<file path="src/rtl/booth_multiplier.sv">
// Sequential signed multiplier using Booth recoding: radix-2 by default, or radix-4
// (modified Booth) when BOOTH_RADIX4_EN is defined. Same start/valid handshake as the Booth divider.
module booth_multiplier #(
  parameter int N = 4
) (
  input  logic                  clk,
  input  logic                  rst,
  input  logic                  start,
  input  logic signed [N-1:0]   X,
  input  logic signed [N-1:0]   Y,
  output logic signed [2*N-1:0] Z,
  output logic                  valid
);

`ifdef BOOTH_RADIX4_EN
  localparam int SH    = 2;
  localparam int AW    = N + 2;
  localparam int STEPS = N / 2;
`else
  localparam int SH    = 1;
  localparam int AW    = N + 1;
  localparam int STEPS = N;
`endif
  localparam int CW   = $clog2(N + 1);
  localparam int CATW = AW + N + 1;

  generate
    if (N < 2) begin : g_bad_n
      $error("booth_multiplier: N must be >= 2");
    end
`ifdef BOOTH_RADIX4_EN
    if (N % 2 != 0) begin : g_odd_n
      $error("booth_multiplier: radix-4 build needs an even N");
    end
`endif
  endgenerate

  typedef enum logic [1:0] {IDLE, CALC, DONE} state_t;

  state_t                state_q, state_d;
  logic signed [AW-1:0]  m_q, m_d;
  logic signed [AW-1:0]  a_q, a_d;
  logic [N-1:0]          q_q, q_d;
  logic                  q1_q, q1_d;
  logic [CW-1:0]         cnt_q, cnt_d;
  logic signed [2*N-1:0] z_q, z_d;
  logic                  valid_q, valid_d;

  logic signed [AW-1:0]   addend;
  logic signed [AW-1:0]   sum;
  logic signed [CATW-1:0] cat;
  logic signed [CATW-1:0] shifted;

  // One Booth step: recode, add, then arithmetic shift of {A,Q,q_1}.
  always_comb begin
    addend = '0;
`ifdef BOOTH_RADIX4_EN
    case ({q_q[1:0], q1_q})
      3'b001, 3'b010: addend = m_q;
      3'b011:         addend = m_q <<< 1;
      3'b100:         addend = -(m_q <<< 1);
      3'b101, 3'b110: addend = -m_q;
      default:        addend = '0;
    endcase
`else
    case ({q_q[0], q1_q})
      2'b01:   addend = m_q;
      2'b10:   addend = -m_q;
      default: addend = '0;
    endcase
`endif
    sum     = a_q + addend;
    cat     = {sum, q_q, q1_q};
    shifted = cat >>> SH;
  end

  always_comb begin
    state_d = state_q;
    m_d     = m_q;
    a_d     = a_q;
    q_d     = q_q;
    q1_d    = q1_q;
    cnt_d   = cnt_q;
    z_d     = z_q;
    valid_d = valid_q;
    case (state_q)
      IDLE, DONE: begin
        if (start) begin
          m_d     = {{(AW-N){X[N-1]}}, X};
          a_d     = '0;
          q_d     = Y;
          q1_d    = 1'b0;
          cnt_d   = CW'(STEPS);
          valid_d = 1'b0;
          state_d = CALC;
        end
      end
      CALC: begin
        a_d   = shifted[CATW-1 -: AW];
        q_d   = shifted[N:1];
        q1_d  = shifted[0];
        cnt_d = cnt_q - 1'b1;
        // Z is only written on the final step so it holds through CALC.
        if (cnt_q == CW'(1)) begin
          z_d     = shifted[2*N:1];
          valid_d = 1'b1;
          state_d = DONE;
        end
      end
      default: state_d = IDLE;
    endcase
  end

  always_ff @(posedge clk or negedge rst) begin
    if (!rst) begin
      state_q <= IDLE;
      m_q     <= '0;
      a_q     <= '0;
      q_q     <= '0;
      q1_q    <= 1'b0;
      cnt_q   <= '0;
      z_q     <= '0;
      valid_q <= 1'b0;
    end else begin
      state_q <= state_d;
      m_q     <= m_d;
      a_q     <= a_d;
      q_q     <= q_d;
      q1_q    <= q1_d;
      cnt_q   <= cnt_d;
      z_q     <= z_d;
      valid_q <= valid_d;
    end
  end

  assign Z     = z_q;
  assign valid = valid_q;

endmodule

</file>
<file path="config.mk">
export PLATFORM = asap7
export DESIGN_NAME = booth_multiplier
export DESIGN_NICKNAME = d
export VERILOG_FILES = /design/src/rtl/booth_multiplier.sv
export SDC_FILE = /design/constraint.sdc
export NUM_CORES = 1
export LEC_CHECK = 0
export BUFFER_PORTS_ARGS = -buffer_cell BUFx2_ASAP7_75t_R
export CAP_MARGIN = 10
export CORE_ASPECT_RATIO = 0.9
export CORE_MARGIN = 2
export CORE_UTILIZATION = 55
export CORNER = TC
export CTS_CLUSTER_DIAMETER = 8
export CTS_CLUSTER_SIZE = 12
export DETAILED_ROUTE_END_ITERATION = 12
export MAX_ROUTING_LAYER = M5
export PLACE_DENSITY_LB_ADDON = 0.3
export SLEW_MARGIN = 20
export SYNTH_ARGS = -nofsm -noshare
export SYNTH_HDL_FRONTEND = slang
export SYNTH_SLANG_ARGS = --single-unit
</file>
<file path="constraint.sdc">
# times in ps, capacitances in fF
create_clock -name clk -period 450 [get_ports clk]
set_clock_uncertainty 20 [all_clocks]
set_input_delay 90 -clock clk [delete_from_list [all_inputs] [get_ports clk]]
set_output_delay 90 -clock clk [all_outputs]
set_load 5 [all_outputs]
</file>
<file path="asap7_excerpts/config.mk">
# From asap7/config.mk (excerpt)
# The design's config.mk overrides what is set with ?=.
export DONT_USE_CELLS          = *x1p*_ASAP7* *xp*_ASAP7*
export DONT_USE_CELLS          += SDF* ICG*
export MIN_ROUTING_LAYER       ?= M2
export MIN_CLK_ROUTING_LAYER   ?= M4
export MAX_ROUTING_LAYER       ?= M7
</file>
<file path="asap7_excerpts/tech.lef">
# From asap7/lef/asap7_tech_1x_201209.lef (excerpt)
LAYER M2
  TYPE ROUTING ;
  DIRECTION HORIZONTAL ;
  WIDTH 0.018 ;
  PITCH 0.045 0.036 ;
END M2
LAYER M3
  TYPE ROUTING ;
  DIRECTION VERTICAL ;
  PITCH 0.036 ;
  WIDTH 0.018 ;
END M3
LAYER M4
  TYPE ROUTING ;
  DIRECTION HORIZONTAL ;
  PITCH 0.048 ;
  WIDTH 0.024 ;
END M4
LAYER M5
  TYPE ROUTING ;
  DIRECTION VERTICAL ;
  PITCH 0.048 ;
  WIDTH 0.024 ;
END M5
LAYER M6
  TYPE ROUTING ;
  DIRECTION HORIZONTAL ;
  PITCH 0.064 ;
  WIDTH 0.032 ;
END M6
LAYER M7
  TYPE ROUTING ;
  DIRECTION VERTICAL ;
  PITCH 0.064 ;
  WIDTH 0.032 ;
  TYPE ROUTING ;
  DIRECTION VERTICAL ;
END M7
# From asap7/lef/asap7sc7p5t_28_R_1x_220121a.lef (excerpt)
SITE asap7sc7p5t
  CLASS CORE ;
  SIZE 0.054 BY 0.270 ;
END asap7sc7p5t
</file>
<file path="asap7_excerpts/setRC.tcl">
# From asap7/setRC.tcl (excerpt)
# kohm/um and fF/um, for estimates until the routed wires are extracted.
set_layer_rc -layer M2 -resistance 4.62311E-02 -capacitance 1.84542E-01
set_layer_rc -layer M3 -resistance 3.63251E-02 -capacitance 1.53955E-01
set_layer_rc -layer M4 -resistance 2.03083E-02 -capacitance 1.89434E-01
set_layer_rc -layer M5 -resistance 1.93005E-02 -capacitance 1.71593E-01
set_layer_rc -layer M6 -resistance 1.18619E-02 -capacitance 1.76146E-01
set_layer_rc -layer M7 -resistance 1.25311E-02 -capacitance 1.47030E-01
set_wire_rc -signal -resistance 3.23151E-02 -capacitance 1.73323E-01
set_wire_rc -clock -resistance 5.13971E-02 -capacitance 1.44549E-01
</file>
<file path="asap7_excerpts/cells.lib">
/* An excerpt, not the whole library; the values are those that the flow read. It holds, for a
   selection of cell families, the type with the most instances after synthesis (run 1). It also
   covers part of the worst setup path after synthesis (run 1). Delay tables are given for some arcs
   of that path. Further tables are examples, with their first few index points only. All files have
   the units and conditions of the first. Everything else is left out. */
/* asap7/lib/NLDM/asap7sc7p5t_AO_RVT_TT_nldm_211120.lib.gz */
library (asap7sc7p5t_AO_RVT_TT_nldm_211120) {
  delay_model : table_lookup;
  capacitive_load_unit (1,ff);
  leakage_power_unit : "1pW";
  time_unit : "1ps";
  voltage_unit : "1V";
  nom_temperature : 25;
  nom_voltage : 0.7;
  operating_conditions (PVT_0P7V_25C) {
    process : 1;
    temperature : 25;
    voltage : 0.7;
  }
  lu_table_template (delay_template_7x7_x1) {
    variable_1 : input_net_transition;
    variable_2 : total_output_net_capacitance;
  }
  cell (AO21x1_ASAP7_75t_R) {
    area : 0.08748;
    pin (Y) {
      direction : output;
      function : "(A1 * A2) + (B)";
      timing () {
        related_pin : "A2";
        timing_sense : positive_unate;
        timing_type : combinational;
        cell_rise (delay_template_7x7_x1) {
          index_1 ("5, 10, 20, 40, 80, 160, 320");
          index_2 ("0.72, 1.44, 2.88, 5.76, 11.52, 23.04, 46.08");
          values ( \
            "16.8038, 20.1051, 26.1078, 37.6107, 60.3662, 105.754, 196.461", \
            "18.3292, 21.6238, 27.6304, 39.1432, 61.905, 107.305, 198.041", \
            "21.2231, 24.5057, 30.5382, 42.0399, 64.8235, 110.225, 200.943", \
            "25.2341, 28.6033, 34.7902, 46.37, 69.168, 114.581, 205.303", \
            "30.7877, 34.2057, 40.339, 51.9906, 75.0325, 120.461, 211.18", \
            "38.0617, 41.5957, 47.7751, 59.34, 82.2048, 127.989, 218.891", \
            "47.2921, 51.3045, 57.6855, 69.2553, 92.0466, 137.555, 229.176" \
          );
        }
      }
    }
    pin (A1) {
      direction : input;
      capacitance : 0.556025;
    }
    pin (A2) {
      direction : input;
      capacitance : 0.57002;
    }
    pin (B) {
      direction : input;
      capacitance : 0.570737;
    }
  }
}
/* asap7/lib/NLDM/asap7sc7p5t_INVBUF_RVT_TT_nldm_220122.lib.gz */
library (asap7sc7p5t_INVBUF_RVT_TT_nldm_211120) {
  lu_table_template (delay_template_7x7_x1) {
    variable_1 : input_net_transition;
    variable_2 : total_output_net_capacitance;
  }
  cell (INVx1_ASAP7_75t_R) {
    area : 0.04374;
    leakage_power () {
      value : 51.1588;
    }
    pin (Y) {
      direction : output;
      function : "!A";
    }
    pin (A) {
      direction : input;
      capacitance : 0.619928;
    }
  }
  cell (INVx2_ASAP7_75t_R) {
    area : 0.05832;
    pin (Y) {
      direction : output;
      function : "!A";
      timing () {
        related_pin : "A";
        timing_sense : negative_unate;
        timing_type : combinational;
        cell_fall (delay_template_7x7_x1) {
          index_1 ("5, 10, 20, 40, 80, 160, 320");
          index_2 ("1.44, 2.88, 5.76, 11.52, 23.04, 46.08, 92.16");
          values ( \
            "5.72438, 8.12161, 12.8499, 22.1735, 40.862, 78.2716, 153.012", \
            "7.30973, 9.83937, 14.5092, 23.8839, 42.5137, 79.938, 154.639", \
            "9.59509, 12.9774, 18.1067, 27.4291, 46.1422, 83.5147, 158.124", \
            "12.5998, 17.2747, 24.2315, 34.7631, 53.3924, 90.5851, 165.239", \
            "16.4394, 22.9061, 32.6405, 46.77, 67.9027, 104.956, 179.416", \
            "21.1929, 30.1373, 43.4081, 62.7872, 91.71, 134.283, 208.809", \
            "26.7563, 38.9331, 57.5861, 84.5454, 124.127, 182.486, 267.653" \
          );
        }
      }
    }
    pin (A) {
      direction : input;
      capacitance : 1.19281;
    }
  }
}
/* asap7/lib/NLDM/asap7sc7p5t_SEQ_RVT_TT_nldm_220123.lib */
library (asap7sc7p5t_SEQ_RVT_TT_nldm_220123) {
  power_lut_template (passive_power_template_7x1) {
    variable_1 : input_transition_time;
  }
  cell (DFFASRHQNx1_ASAP7_75t_R) {
    area : 0.37908;
    leakage_power () {
      value : 288.555;
    }
    pin (QN) {
      direction : output;
      function : "IQN";
    }
    pin (CLK) {
      direction : input;
      capacitance : 0.462899;
      internal_power () {
        when : "(!D * !RESETN * !SETN * !QN)";
        rise_power (passive_power_template_7x1) {
          index_1 ("5, 10");
          values ( \
            "0.267014, 0.264108" \
          );
        }
      }
    }
    pin (D) {
      direction : input;
      capacitance : 0.561679;
    }
    pin (RESETN) {
      direction : input;
      capacitance : 0.73979;
    }
    pin (SETN) {
      direction : input;
      capacitance : 1.07945;
    }
    ff (IQN,IQNN) {
      clear : "!SETN";
      clocked_on : "CLK";
      next_state : "!D";
      preset : "!RESETN";
    }
  }
}
/* asap7/lib/NLDM/asap7sc7p5t_SIMPLE_RVT_TT_nldm_211120.lib.gz */
library (asap7sc7p5t_SIMPLE_RVT_TT_nldm_211120) {
  lu_table_template (delay_template_7x7_x1) {
    variable_1 : input_net_transition;
    variable_2 : total_output_net_capacitance;
  }
  power_lut_template (power_template_7x7_x1) {
    variable_1 : input_transition_time;
    variable_2 : total_output_net_capacitance;
  }
  cell (NAND2x1_ASAP7_75t_R) {
    area : 0.08748;
    leakage_power () {
      value : 91.2355;
    }
    pin (Y) {
      direction : output;
      function : "(!A) + (!B)";
      internal_power () {
        related_pin : "B";
        rise_power (power_template_7x7_x1) {
          index_1 ("5, 10");
          index_2 ("0.72, 1.44");
          values ( \
            "0.193895, 0.201608", \
            "0.186267, 0.19231" \
          );
        }
      }
    }
    pin (A) {
      direction : input;
      capacitance : 0.990183;
    }
    pin (B) {
      direction : input;
      capacitance : 0.990331;
    }
  }
  cell (OR2x2_ASAP7_75t_R) {
    area : 0.08748;
    pin (Y) {
      direction : output;
      function : "(A) + (B)";
      timing () {
        related_pin : "B";
        timing_sense : positive_unate;
        timing_type : combinational;
        cell_rise (delay_template_7x7_x1) {
          index_1 ("5, 10, 20, 40, 80, 160, 320");
          index_2 ("1.44, 2.88, 5.76, 11.52, 23.04, 46.08, 92.16");
          values ( \
            "17.883, 21.28, 27.3658, 38.9761, 61.8587, 107.498, 198.67", \
            "19.582, 23.0386, 29.118, 40.7352, 63.635, 109.222, 200.397", \
            "22.9323, 26.2979, 32.3602, 43.7692, 66.8108, 112.457, 203.633", \
            "28.5069, 31.9444, 38.0688, 49.646, 72.5021, 118.16, 209.345", \
            "36.1369, 39.7059, 45.89, 57.5065, 80.3852, 126.075, 217.271", \
            "46.4171, 50.254, 56.6471, 68.2843, 91.2092, 137.075, 228.201", \
            "60.1183, 64.5641, 71.2658, 83.1138, 105.81, 151.416, 242.608" \
          );
        }
      }
    }
    pin (A) {
      direction : input;
      capacitance : 0.506717;
    }
    pin (B) {
      direction : input;
      capacitance : 0.520764;
    }
  }
}
</file>
# The excerpt's cells in the synthesized netlist (run 1)
# synth_cells_by_type
lib_cell	n	total_area_um2
DFFASRHQNx1	27	10.235
INVx1	17	0.744
NAND2x1	16	1.400
AO21x1	14	1.225
OR2x2	3	0.262
INVx2	3	0.175
other types (23)	64	7.348
total	144	21.389

# Slew, load and delay along the worst setup path after synthesis (run 1)
# OpenSTA, ideal clock, no wires.
# synth_path_start
kind	reg2reg
launch_clk_at_ps	0.0
# synth_arcs
lib_cell	arc	edges	input_slew_ps	fanout	output_load_fF	cell_delay_ps	t_out_ps
DFFASRHQNx1	CLK to QN	rise to rise	0.0	4	3.76	67.6	67.6
INVx2	A to Y	rise to fall	46.6	5	3.06	18.7	86.2
NAND2x1	B to Y	fall to rise	20.7	3	1.62	17.7	104.0
AO21x1	A2 to Y	rise to rise	28.9	2	1.46	26.4	130.4
OR2x2	B to Y	rise to rise	17.6	1	1.49	22.2	152.6
FAx1	CI to CON	rise to fall	11.5	1	0.62	15.7	168.3
INVx1	A to Y	fall to rise	25.3	1	1.49	16.9	185.2
FAx1	CI to CON	rise to fall	19.7	4	3.21	33.5	218.7
AND4x1	D to Y	fall to fall	54.4	2	0.87	30.8	249.5
AO32x1	B2 to Y	fall to fall	10.7	1	0.48	29.2	278.7
AO221x1	C to Y	fall to fall	10.8	1	1.52	34.7	313.4
XNOR2x1	A to Y	fall to fall	17.6	2	1.94	25.6	339.0
OAI22x1	B1 to Y	fall to rise	19.2	1	0.56	15.2	354.2
# synth_capture
arrival_time_ps	354.2
t_required_ps	402.1
setup_slack_ps	47.9

==> metrics.cfg, run 1 <==
[clock_network]
insertion_delay_ps = 51
clkSinkCount = 27
cts-resized-gates = 0
cts_tree = done
cts_setup_buffers = 0
root_buffer = BUFx2
ctsLongestPathBuffers = 2
postCtsHoldBufs = 0
path_clk_slew_ps = 44
cts-htree-levels = 1
numCtsBuffers = 3

[worst_setup_path]
critPathRequiredTime_ps = 466
ff2ff_path_depth = 12
crit_slowest_cell = DFFASRHQNx1
setup.worst_path.end = a_q[3]$_DFFE_PN0P_
path_common_cell = FAx1
reg2reg_slack_ps = 28
crit_type = flop to flop
crit_path_end_kind = flop
cp-start-kind = flop
timing.rr.start = q_q[0]$_DFFE_PN0P_
cp_slowest_stage_delay_ps = 83
startpoint = q_q[0]$_DFFE_PN0P_
arrival_ps = 438
critPathBufInv = 2
rr_endpoint = a_q[3]$_DFFE_PN0P_
crit_chain = INVx2 > NAND2x1 > AO21x1 > OR2x2 > FAx1 > INVx1 > FAx1 > AND4x1 > AO32x1 > AO221x1 > XNOR2x1 > OAI22x1
cp.depth = 12
cpLargestDelayFamily = compound AO/OA/AOI/OAI gates
crit_fanout = 5

[yosys]
ys_seq_area_share_pct = 47.85
synth_most_common_cell = DFFASRHQNx1
synthFlopType = DFFASRHQNx1
synth_top_cell_by_area = DFFASRHQNx1
synth_common_cells = 27 x DFFASRHQNx1, 17 x INVx1, 16 x NAND2x1
syn_area_um2 = 21.39
yosysWarningCount = 1
synth.area.top_cells = DFFASRHQNx1 48%, NAND2x1 6.5%, AO21x1 5.7%
synthArstFlopShare_pct = 100.0
synth_top_cell_area_share_pct = 47.85
synthCells = 144
ys_types = 29
avgSynthCellArea_um2 = 0.1485
synth_seq_cells = 27

[sta]
fin_hold_ws_ps = 28.77
fin_setup_tns_ps = 0
post-route-period-util_pct = 93.72
slew_headroom_pct = 64.31
tightest_slew_ps = 114.2
period_minus_slack_ps = 421.7
slew_viol_final = 0
hold_viol = 0
fmaxAchievable_mhz = 2371
final-setup-viol-count = 0
rsz0062_at_grt = false

[detailed_routing]
dr.pass1.iters = 2
via_per_inst = 6.155
drc = 0
antenna_left = 0
drt_iter0_drc = 50
route.vias.total = 1428
wl_per_cell_um = 1.586
totalWireLength_um = 368

[layout]
num_antenna_cells = 0
syn_to_final_growth_pct = 17.86
drive_above_1_share_pct = 32.63
fin_area_um2 = 25.21
layout.nets = 204
layoutNonFillerInstCount = 232

[place]
dpl_cell_area_um2 = 24.92
dp_hpwl_um = 290.9
place_congestion = 0.5573
io_buffers = 19
dp_cells = 228

[pwr]
powerDensity_mw_per_mm2 = 17480
peakVddDrop_v = 0.004805
p_leak_nw = 15.13
p_total_mw = 0.4407

[global_route]
grt_pass1_vias = 1339
grt_max_degree = 28
track_usage_pct = 5.756
grt-ovfl-total = 0
grt_pass1_wl_um = 612

[floorplan]
initial_utilization_pct = 58.21
core_um2 = 36.74
num_rows = 21
die_width_um = 10.57
die-area_um2 = 104.8
ios = 20
dieHeight_um = 9.916

[outcome]
status = finished clean

[run]
drv_cap = 0

[hold_path]
hold_class = input pin to async pin

==> power breakdown <==
part | switching [mW] | internal (mW)
clock network | 0.0207 | 0.00912
logic | 0.130 | 0.122
registers | 0.0378 | 0.121
==> cell families (layout without fill, tap and decap cells) <==
logic type / Yosys count / count (layout) / share of synthesized area [%]
adders and majority gates: 2 / 2 / 1.909
buffers and inverters: 23 / 43 / 5.317
xor gates and xnor gates: 6 / 6 / 4.635
other: 1 / 27 / 0.2045
and+or+nand+nor: 47 / 47 / 21.20
AOI/OAI and AO/OA: 38 / 38 / 18.88
DFF: 27 / 27 / 47.85
==> how the worst min path moves through the flow <==
| stage | from | endpoint | cells after the start | slack [ps] |
|---|---|---|---|---|
| after floorplan | a_q[2]$_DFFE_PN0P_ | a_q[2]$_DFFE_PN0P_ | 1 | 44 |
| after global placement | a_q[2]$_DFFE_PN0P_ | a_q[2]$_DFFE_PN0P_ | 1 | 48 |
| after detailed placement | a_q[2]$_DFFE_PN0P_ | a_q[2]$_DFFE_PN0P_ | 1 | 48 |
| after CTS | rst | a_q[2]$_DFFE_PN0P_ | 1 | 30 |
| after global routing | X[1] | m_q[1]$_DFFE_PN0P_ | 2 | 27 |
| final | rst | a_q[3]$_DFFE_PN0P_ | 1 | 29 |
==> metrics by stage <==
| step | setup WS [ps] | utilization, % |
|---|---|---|
| final | 28.28 | 68.61 |
| after floorplan | 47.88 | - |
| after CTS | 29.89 | 68.61 |
| after global placement | 40.93 | 67.82 |
| after detailed placement | 30.50 | 67.82 |
| after global routing | 11.59 | 68.61 |
==> cell usage in the layout (no fill, tap or decap), types with 4 or more instances in the layout <==
master / count
NAND2x1: 16
OA21x2: 11
TIEHIx1: 27
DFFASRHQNx1: 27
AND2x2: 12
AO32x1: 4
AO21x1: 14
NOR2x1: 4
BUFx2: 23
INVx1: 17
==> routing by layer <==
metal	global-route usage, %	wire, um	part of all wire (%)
M7	-	0	0
M6	-	0	0
M5	2.333	24	6.5
M4	1.273	25	6.8
M3	8.214	177	48
M2	9.832	140	38
==> cell type report <==
cell class / instances / area [um^2]
Clock buffer: 4 / 0.2916
Fill cell: 185 / 11.53
Inverter: 20 / 0.9185
Multi-Input combinational cell: 93 / 9.973
Sequential cell: 27 / 10.24
Tap cell: 42 / 1.225
Tie cell: 27 / 1.181
Timing Repair Buffer: 19 / 1.385
==> worst register-to-register path, stage delays in order, from the launching register on <==
cell	delay, ps
DFFASRHQNx1	83
INVx2	21
NAND2x1	21
AO21x1	28
OR2x2	23
FAx1	17
INVx1	18
FAx1	37
AND4x1	33
AO32x1	30
AO221x1	35
XNOR2x1	26
OAI22x1	16
==> state kept, by name, indices dropped and copies added (netlist names) <==
signal   cells
Z            8
a_q          4
cnt_q        3
m_q          4
q1_q         1
q_q          4
state_q      2
valid        1
Note: power is estimated with default switching activity, not from simulation.
==> run 2, diff against run 1 <==
SLEW_MARGIN = 15   (was 20)
clock period = 410 ps   (was 450 ps; I/O delays follow)
==> run 2 against run 1 <==
  * Flip-flop and latch count is the same
  * Non-clock buffer count up 5
  * Register-to-register slack got worse by 16 ps
  * Worst setup slack worse by 16 ps
  * Sequential power grew 8%
  * First-iteration DRC count rose by 34%
  * Power grew 12%
  * Hold slack lost 9.9 ps
  * Count of clock-buffer cells in the layout unchanged
  * Via count fell by 3.4%
  * Sequential share of layout area shrank 0.69 points
  * Die area stayed put
  * Critical endpoint unchanged
==> metrics.cfg, run 2 (synthesis gave the netlist of run 1 again) <==
[hold_path]
hold_class = input pin to async pin

[sta]
slew_headroom_pct = 63.02  ; -1.3 points
period_minus_slack_ps = 397.6  ; -24.12 ps
slew_viol_final = 0  ; unchanged
fin_hold_ws_ps = 18.88  ; -9.882 ps
final-setup-viol-count = 0  ; unchanged
tightest_slew_ps = 118.3  ; +4.147 ps
fmaxAchievable_mhz = 2515  ; +6.1%
fin_setup_tns_ps = 0  ; unchanged
rsz0062_at_grt = false
post-route-period-util_pct = 96.98  ; +3.3 points
hold_viol = 0  ; unchanged
finalWorstSetupSlack_ps = 12.39  ; -15.89 ps

[clock_network]
path_clk_slew_ps = 43  ; -2 ps
cts-htree-levels = 1  ; unchanged
root_buffer = BUFx2
insertion_delay_ps = 51  ; about the same
clkSinkCount = 27  ; unchanged
ctsLongestPathBuffers = 2  ; unchanged
postCtsHoldBufs = 0  ; unchanged
cts-resized-gates = 0  ; unchanged
cts_setup_buffers = 0  ; unchanged
cts_tree = done
numCtsBuffers = 3  ; unchanged

[global_route]
grt-ovfl-total = 0  ; unchanged
grt_max_degree = 28  ; unchanged
grt_pass1_wl_um = 628  ; +2.6%
track_usage_pct = 5.899  ; +0.14 points
grt_pass1_vias = 1358  ; +1.4%

[detailed_routing]
via_per_inst = 5.819  ; -5.5%
route.vias.total = 1379  ; -3.4%
totalWireLength_um = 377  ; +2.4%
wl_per_cell_um = 1.591  ; +0.28%
antenna_left = 0  ; unchanged
dr.pass1.iters = 3  ; +1
drt_iter0_drc = 67  ; +34%
drc = 0  ; unchanged

[worst_setup_path]
critPathBufInv = 2  ; unchanged
cp-start-kind = flop
crit_slowest_cell = DFFASRHQNx1
setup.worst_path.end = a_q[3]$_DFFE_PN0P_
path_common_cell = FAx1
cpLargestDelayFamily = compound AO/OA/AOI/OAI gates
crit_fanout = 4  ; -1
timing.rr.start = q_q[0]$_DFFE_PN0P_
crit_path_end_kind = flop
critPathRequiredTime_ps = 426  ; -41 ps
arrival_ps = 413  ; -25 ps
ff2ff_path_depth = 12  ; unchanged
crit_chain = INVx2 > NAND2x1 > AO21x1 > OR2x2 > FAx1 > INVx1 > FAx1 > AND4x1 > AO32x1 > AO221x1 > XNOR2x1 > OAI22x1
reg2reg_slack_ps = 12  ; -16 ps
cp.depth = 12  ; unchanged
cp_slowest_stage_delay_ps = 82  ; -2 ps
startpoint = q_q[0]$_DFFE_PN0P_
crit_type = flop to flop
rr_endpoint = a_q[3]$_DFFE_PN0P_

[floorplan]
die_width_um = 10.57  ; unchanged
ios = 20  ; unchanged
core_um2 = 36.74  ; unchanged
die-area_um2 = 104.8  ; unchanged
num_rows = 21  ; unchanged
initial_utilization_pct = 58.21  ; unchanged
dieHeight_um = 9.916  ; unchanged

[layout]
regArea_um2 = 10.24  ; unchanged
final_cell_mix = 27 x DFFASRHQNx1, 27 x TIEHIx1, 23 x BUFx2, 17 x INVx1, 16 x NAND2x1
largest_register_ffs = 8  ; unchanged
layout.nets = 209  ; +2.5%
multi_input_area_um2 = 9.973  ; unchanged
syn_to_final_growth_pct = 19.90
fillers = 205  ; +11%
drive_above_1_share_pct = 34.36  ; +1.7 points
layoutNonFillerInstCount = 237  ; +2.2%
num_antenna_cells = 0  ; unchanged

[place]
io_buffers = 19  ; unchanged
place_ws_ps = 15.15  ; -15.36 ps
place_congestion = 0.5421  ; -2.7%
dp_cells = 233  ; +2.2%
dp_hpwl_um = 309.9  ; +6.5%

[pwr]
powerDensity_mw_per_mm2 = 19320  ; +11%
p_leak_nw = 15.73  ; +4.0%
peakVddDrop_v = 0.005924  ; +23%

[outcome]
status = finished clean

[run]
drv_cap = 0  ; unchanged

[run 2: changes by cell type in the layout (fill, tap and decap cells not counted)]
cell   delta
BUFx3     +5
[run 2: per-layer routing]
layer / wire length (um) / part of all wire [%] / vias to the layer above / global-route usage (%)
M6: 0 / 0 / 0 / -
M1: - / - / 540 / -
M2: 133 / 35 / 760 / 9.615
M4: 29 / 7.7 / 17 / 1.350
M5: 15 / 4.0 / 0 / 1.582
M7: 0 / 0 / - / -
M3: 200 / 53 / 62 / 9.387
[run 2: power breakdown]
| part | switching (mW) | total, mW | internal, mW |
|---|---|---|---|
| Sequential | 0.0384 | 0.171 | 0.133 |
| Combinational | 0.150 | 0.292 | 0.142 |
| Clock | 0.0224 | 0.0324 | 0.0100 |
[run 2: worst min-delay path by stage]
stage | from | to | depth (start not counted)
global placement | a_q[2]$_DFFE_PN0P_ | a_q[2]$_DFFE_PN0P_ | 1
global route | X[0] | m_q[0]$_DFFE_PN0P_ | 2
detailed placement | a_q[2]$_DFFE_PN0P_ | a_q[2]$_DFFE_PN0P_ | 1
CTS | X[0] | m_q[0]$_DFFE_PN0P_ | 2
floorplan | rst | Z[0]$_DFFE_PN0P_ | 0
finish | rst | m_q[2]$_DFFE_PN0P_ | 1
[run 2: area by class of cell]
| type | instances | share of cell area [%] |
|---|---|---|
| flip-flops and latches | 27 | 39.91 |
| multi-input cells | 93 | 38.89 |
| repair buffers | 24 | 7.106 |
| well taps | 42 | 4.775 |
| tie cells | 27 | 4.605 |
| inverters | 20 | 3.582 |
| clock buffers | 4 | 1.137 |
[run 2: metrics by stage]
| step | cell area (um^2) | util [%] | total power, mW |
|---|---|---|---|
| after floorplan | 22.53 | - | 0.4132 |
| after global placement | 25.35 | 69.01 | 0.4584 |
| after detailed placement | 25.35 | 69.01 | 0.4661 |
| after CTS | 25.65 | 69.80 | 0.4969 |
| after global routing | 25.65 | 69.80 | 0.5131 |
| final | 25.65 | 69.80 | 0.4955 |
[run 2: worst reg2reg max path, delay by kind of cell, from the launching register on]
family                   cells  stage delay (ps)
AND/OR/NAND/NOR              3               70
adder cells (fa/ha/maj)      2               40
XOR/XNOR                     1               27
buffers and inverters        2               33
flip-flops                   1               82
AO/OA/AOI/OAI                4              110
==> run 3, diff against run 2 <==
ABC_AREA = 1   (was not set)
SLEW_MARGIN = not set   (was 15)
==> run 3 against run 2 <==
  * Clock power is 2% higher
  * Largest power group unchanged
  * Critical path depth fell by 1
  * Die area decreased by 0.26%
  * Routed wire length is 1.3% lower
  * Via count up 1.7%
==> metrics.cfg, run 3 <==
[yosys]
synth_top_cell_area_share_pct = 48.05  ; +0.20 points
synth_common_cells = 28 x INVx1, 27 x DFFASRHQNx1, 18 x AO21x1
synth_most_common_cell = INVx1
syn_area_um2 = 21.30  ; -0.41%
synthCells = 153  ; +6.3%
synthArstFlopShare_pct = 100.0  ; unchanged
ys_types = 27  ; -6.9%
ys_seq_area_share_pct = 48.05  ; +0.20 points
synth.area.top_cells = DFFASRHQNx1 48%, AO21x1 7.4%, NOR2x1 6.2%
yosysWarningCount = 1  ; unchanged
synth_seq_cells = 27  ; unchanged
synth_top_cell_by_area = DFFASRHQNx1
synthFlopType = DFFASRHQNx1
avgSynthCellArea_um2 = 0.1392  ; -6.3%

[layout]
final_cell_mix = 28 x INVx1, 27 x DFFASRHQNx1, 27 x TIEHIx1, 22 x BUFx2, 18 x AO21x1
drive_above_1_share_pct = 19.50  ; -15 points
fin_area_um2 = 25.21  ; -1.7%
num_antenna_cells = 0  ; unchanged
layout.nets = 214  ; +2.4%
fillers = 174  ; -15%
layoutNonFillerInstCount = 242  ; +2.1%
syn_to_final_growth_pct = 18.35
largest_register_ffs = 8  ; unchanged
multi_input_area_um2 = 9.287  ; -6.9%
mostFrequentLayoutCell = INVx1
final_util_pct = 68.61  ; -1.2 points
regArea_um2 = 10.24  ; unchanged

[worst_setup_path]
crit_path_end_kind = flop
reg2reg_slack_ps = 34  ; +22 ps
startpoint = q1_q$_DFFE_PN0P_
arrival_ps = 389  ; -24 ps
ff2ff_path_depth = 11  ; -1
cp-start-kind = flop
crit_fanout = 4  ; unchanged
setup.worst_path.end = a_q[2]$_DFFE_PN0P_
critPathRequiredTime_ps = 423  ; -2 ps
rr_endpoint = a_q[2]$_DFFE_PN0P_
timing.rr.start = q1_q$_DFFE_PN0P_
crit_type = flop to flop

[sta]
period_minus_slack_ps = 375.8  ; -21.80 ps
slew_headroom_pct = 63.50  ; +0.48 points
final-setup-viol-count = 0  ; unchanged
tightest_slew_ps = 116.8  ; -1.535 ps
fmaxAchievable_mhz = 2661  ; +5.8%
rsz0062_at_grt = false
fin_setup_tns_ps = 0  ; unchanged
hold_viol = 0  ; unchanged
slew_viol_final = 0  ; unchanged
fin_hold_ws_ps = 17.70  ; -1.183 ps
finalWorstSetupSlack_ps = 34.19  ; +21.80 ps
post-route-period-util_pct = 91.66  ; -5.3 points

[floorplan]
die-area_um2 = 104.6  ; -0.26%
die_width_um = 10.56  ; -0.13%
core_um2 = 36.74  ; unchanged
num_rows = 21  ; unchanged
dieHeight_um = 9.903  ; -0.13%
initial_utilization_pct = 57.97  ; -0.24 points
ios = 20  ; unchanged

[detailed_routing]
drt_iter0_drc = 33  ; -51%
totalWireLength_um = 372  ; -1.3%
m2_length_um = 138  ; +3.8%
dr.pass1.iters = 2  ; -1
route.m4.wl_um = 32  ; +10%
dr_wl_m3_um = 186  ; -7.0%
antenna_left = 0  ; unchanged
wl_per_cell_um = 1.537  ; -3.4%
drc = 0  ; unchanged
via_per_inst = 5.793  ; -0.43%
route.vias.total = 1402  ; +1.7%

[clock_network]
numCtsBuffers = 3  ; unchanged
path_clk_slew_ps = 47  ; +4 ps
postCtsHoldBufs = 0  ; unchanged
cts_tree = done
cts-htree-levels = 1  ; unchanged
root_buffer = BUFx2
cts-resized-gates = 0  ; unchanged
cts_setup_buffers = 0  ; unchanged
ctsLongestPathBuffers = 2  ; unchanged
insertion_delay_ps = 53  ; +2 ps
clkSinkCount = 27  ; unchanged

[global_route]
grt_pass1_vias = 1425  ; +4.9%
grt-ovfl-total = 0  ; unchanged
grt_pass1_wl_um = 642  ; +2.2%
track_usage_pct = 6.083  ; +0.18 points
grt_max_degree = 28  ; unchanged

[place]
dp_hpwl_um = 303.1  ; -2.2%
dpl_cell_area_um2 = 24.90  ; -1.8%
place_ws_ps = 39.11  ; +23.96 ps
place_congestion = 0.5489  ; +1.3%
dp_cells = 238  ; +2.1%
io_buffers = 19  ; unchanged

[run]
drv_cap = 0  ; unchanged

[pwr]
powerDensity_mw_per_mm2 = 19200  ; -0.62%
peakVddDrop_v = 0.004986  ; -16%
p_total_mw = 0.4840  ; -2.3%
p_leak_nw = 14.42  ; -8.3%

[outcome]
status = finished clean

[hold_path]
hold_class = input pin to async pin

==> run 3: changes by cell type in the layout (fill, tap and decap cells not counted), moves of 3 or more <==
cell,delta
XNOR2x2,-3
OR3x1,+4
AND2x2,-10
OA21x2,-7
NAND2x1,-7
AOI21x1,+4
INVx1,+11
BUFx3,-4
OAI21x1,+7
AO21x1,+4
NOR2x1,+11
==> run 3: area by class of cell <==
class | instances | area share (%)
clock inverter | 1 | 0.3470
clock buffer | 3 | 0.8676
inverter | 32 | 5.957
sequential | 27 | 40.60
tie | 27 | 4.685
timing repair buffer | 20 | 5.842
tap | 42 | 4.858
multi-input combinational | 90 | 36.84
==> run 3: how the worst min path moves through the flow <==
stage	from	end	slack (ps)	cells after the start
6_report	rst	Z[2]$_DFFE_PN0P_	18	1
3_5_place_dp	Z[7]$_DFFE_PN0P_	Z[7]$_DFFE_PN0P_	51	3
3_3_place_gp	Z[0]$_DFFE_PN0P_	Z[0]$_DFFE_PN0P_	50	2
5_1_grt	rst	Z[1]$_DFFE_PN0P_	19	1
2_1_floorplan	rst	Z[0]$_DFFE_PN0P_	41	0
4_1_cts	rst	Z[2]$_DFFE_PN0P_	20	1
==> run 3: logic make-up (layout without fill, tap and decap cells) <==
logic type                 count (synthesis)  after routing  share of synthesized area, %
adders and majority gates                  2              2                         1.916
buffers and inverters                     35             56                         8.145
and+or+nand+nor                           43             43                         18.82
xor gates and xnor gates                   3              3                         2.396
other                                      1             27                        0.2053
AOI/OAI and AO/OA                         42             42                         20.47
DFF                                       27             27                         48.05
==> run 3: critical path: stages, from the launching register on <==
cell	delay (ps)
DFFASRHQNx1	78
INVx3	18
NOR2x2	21
INVx4	13
AO21x1	27
OR2x2	27
FAx1	20
INVx1	17
FAx1	33
INVx1	30
XOR2x1	35
OAI21x1	15
==> run 3: power breakdown <==
group / internal, mW / switching [mW] / total, mW
Clock: 0.00888 / 0.0241 / 0.0330
Combinational: 0.117 / 0.167 / 0.284
Sequential: 0.131 / 0.0360 / 0.167
Total: 0.256 / 0.228 / 0.484
==> run 3: per-layer routing <==
layer  GRT usage [%]  part of all wire (%)  vias up
M7                 -                     0        -
M6                 -                     0        0
M5             1.582                   3.8        0
M4             1.312                   8.6       11
M3             9.622                    50       76
M2             10.10                    37      766
M1                 -                     -      549
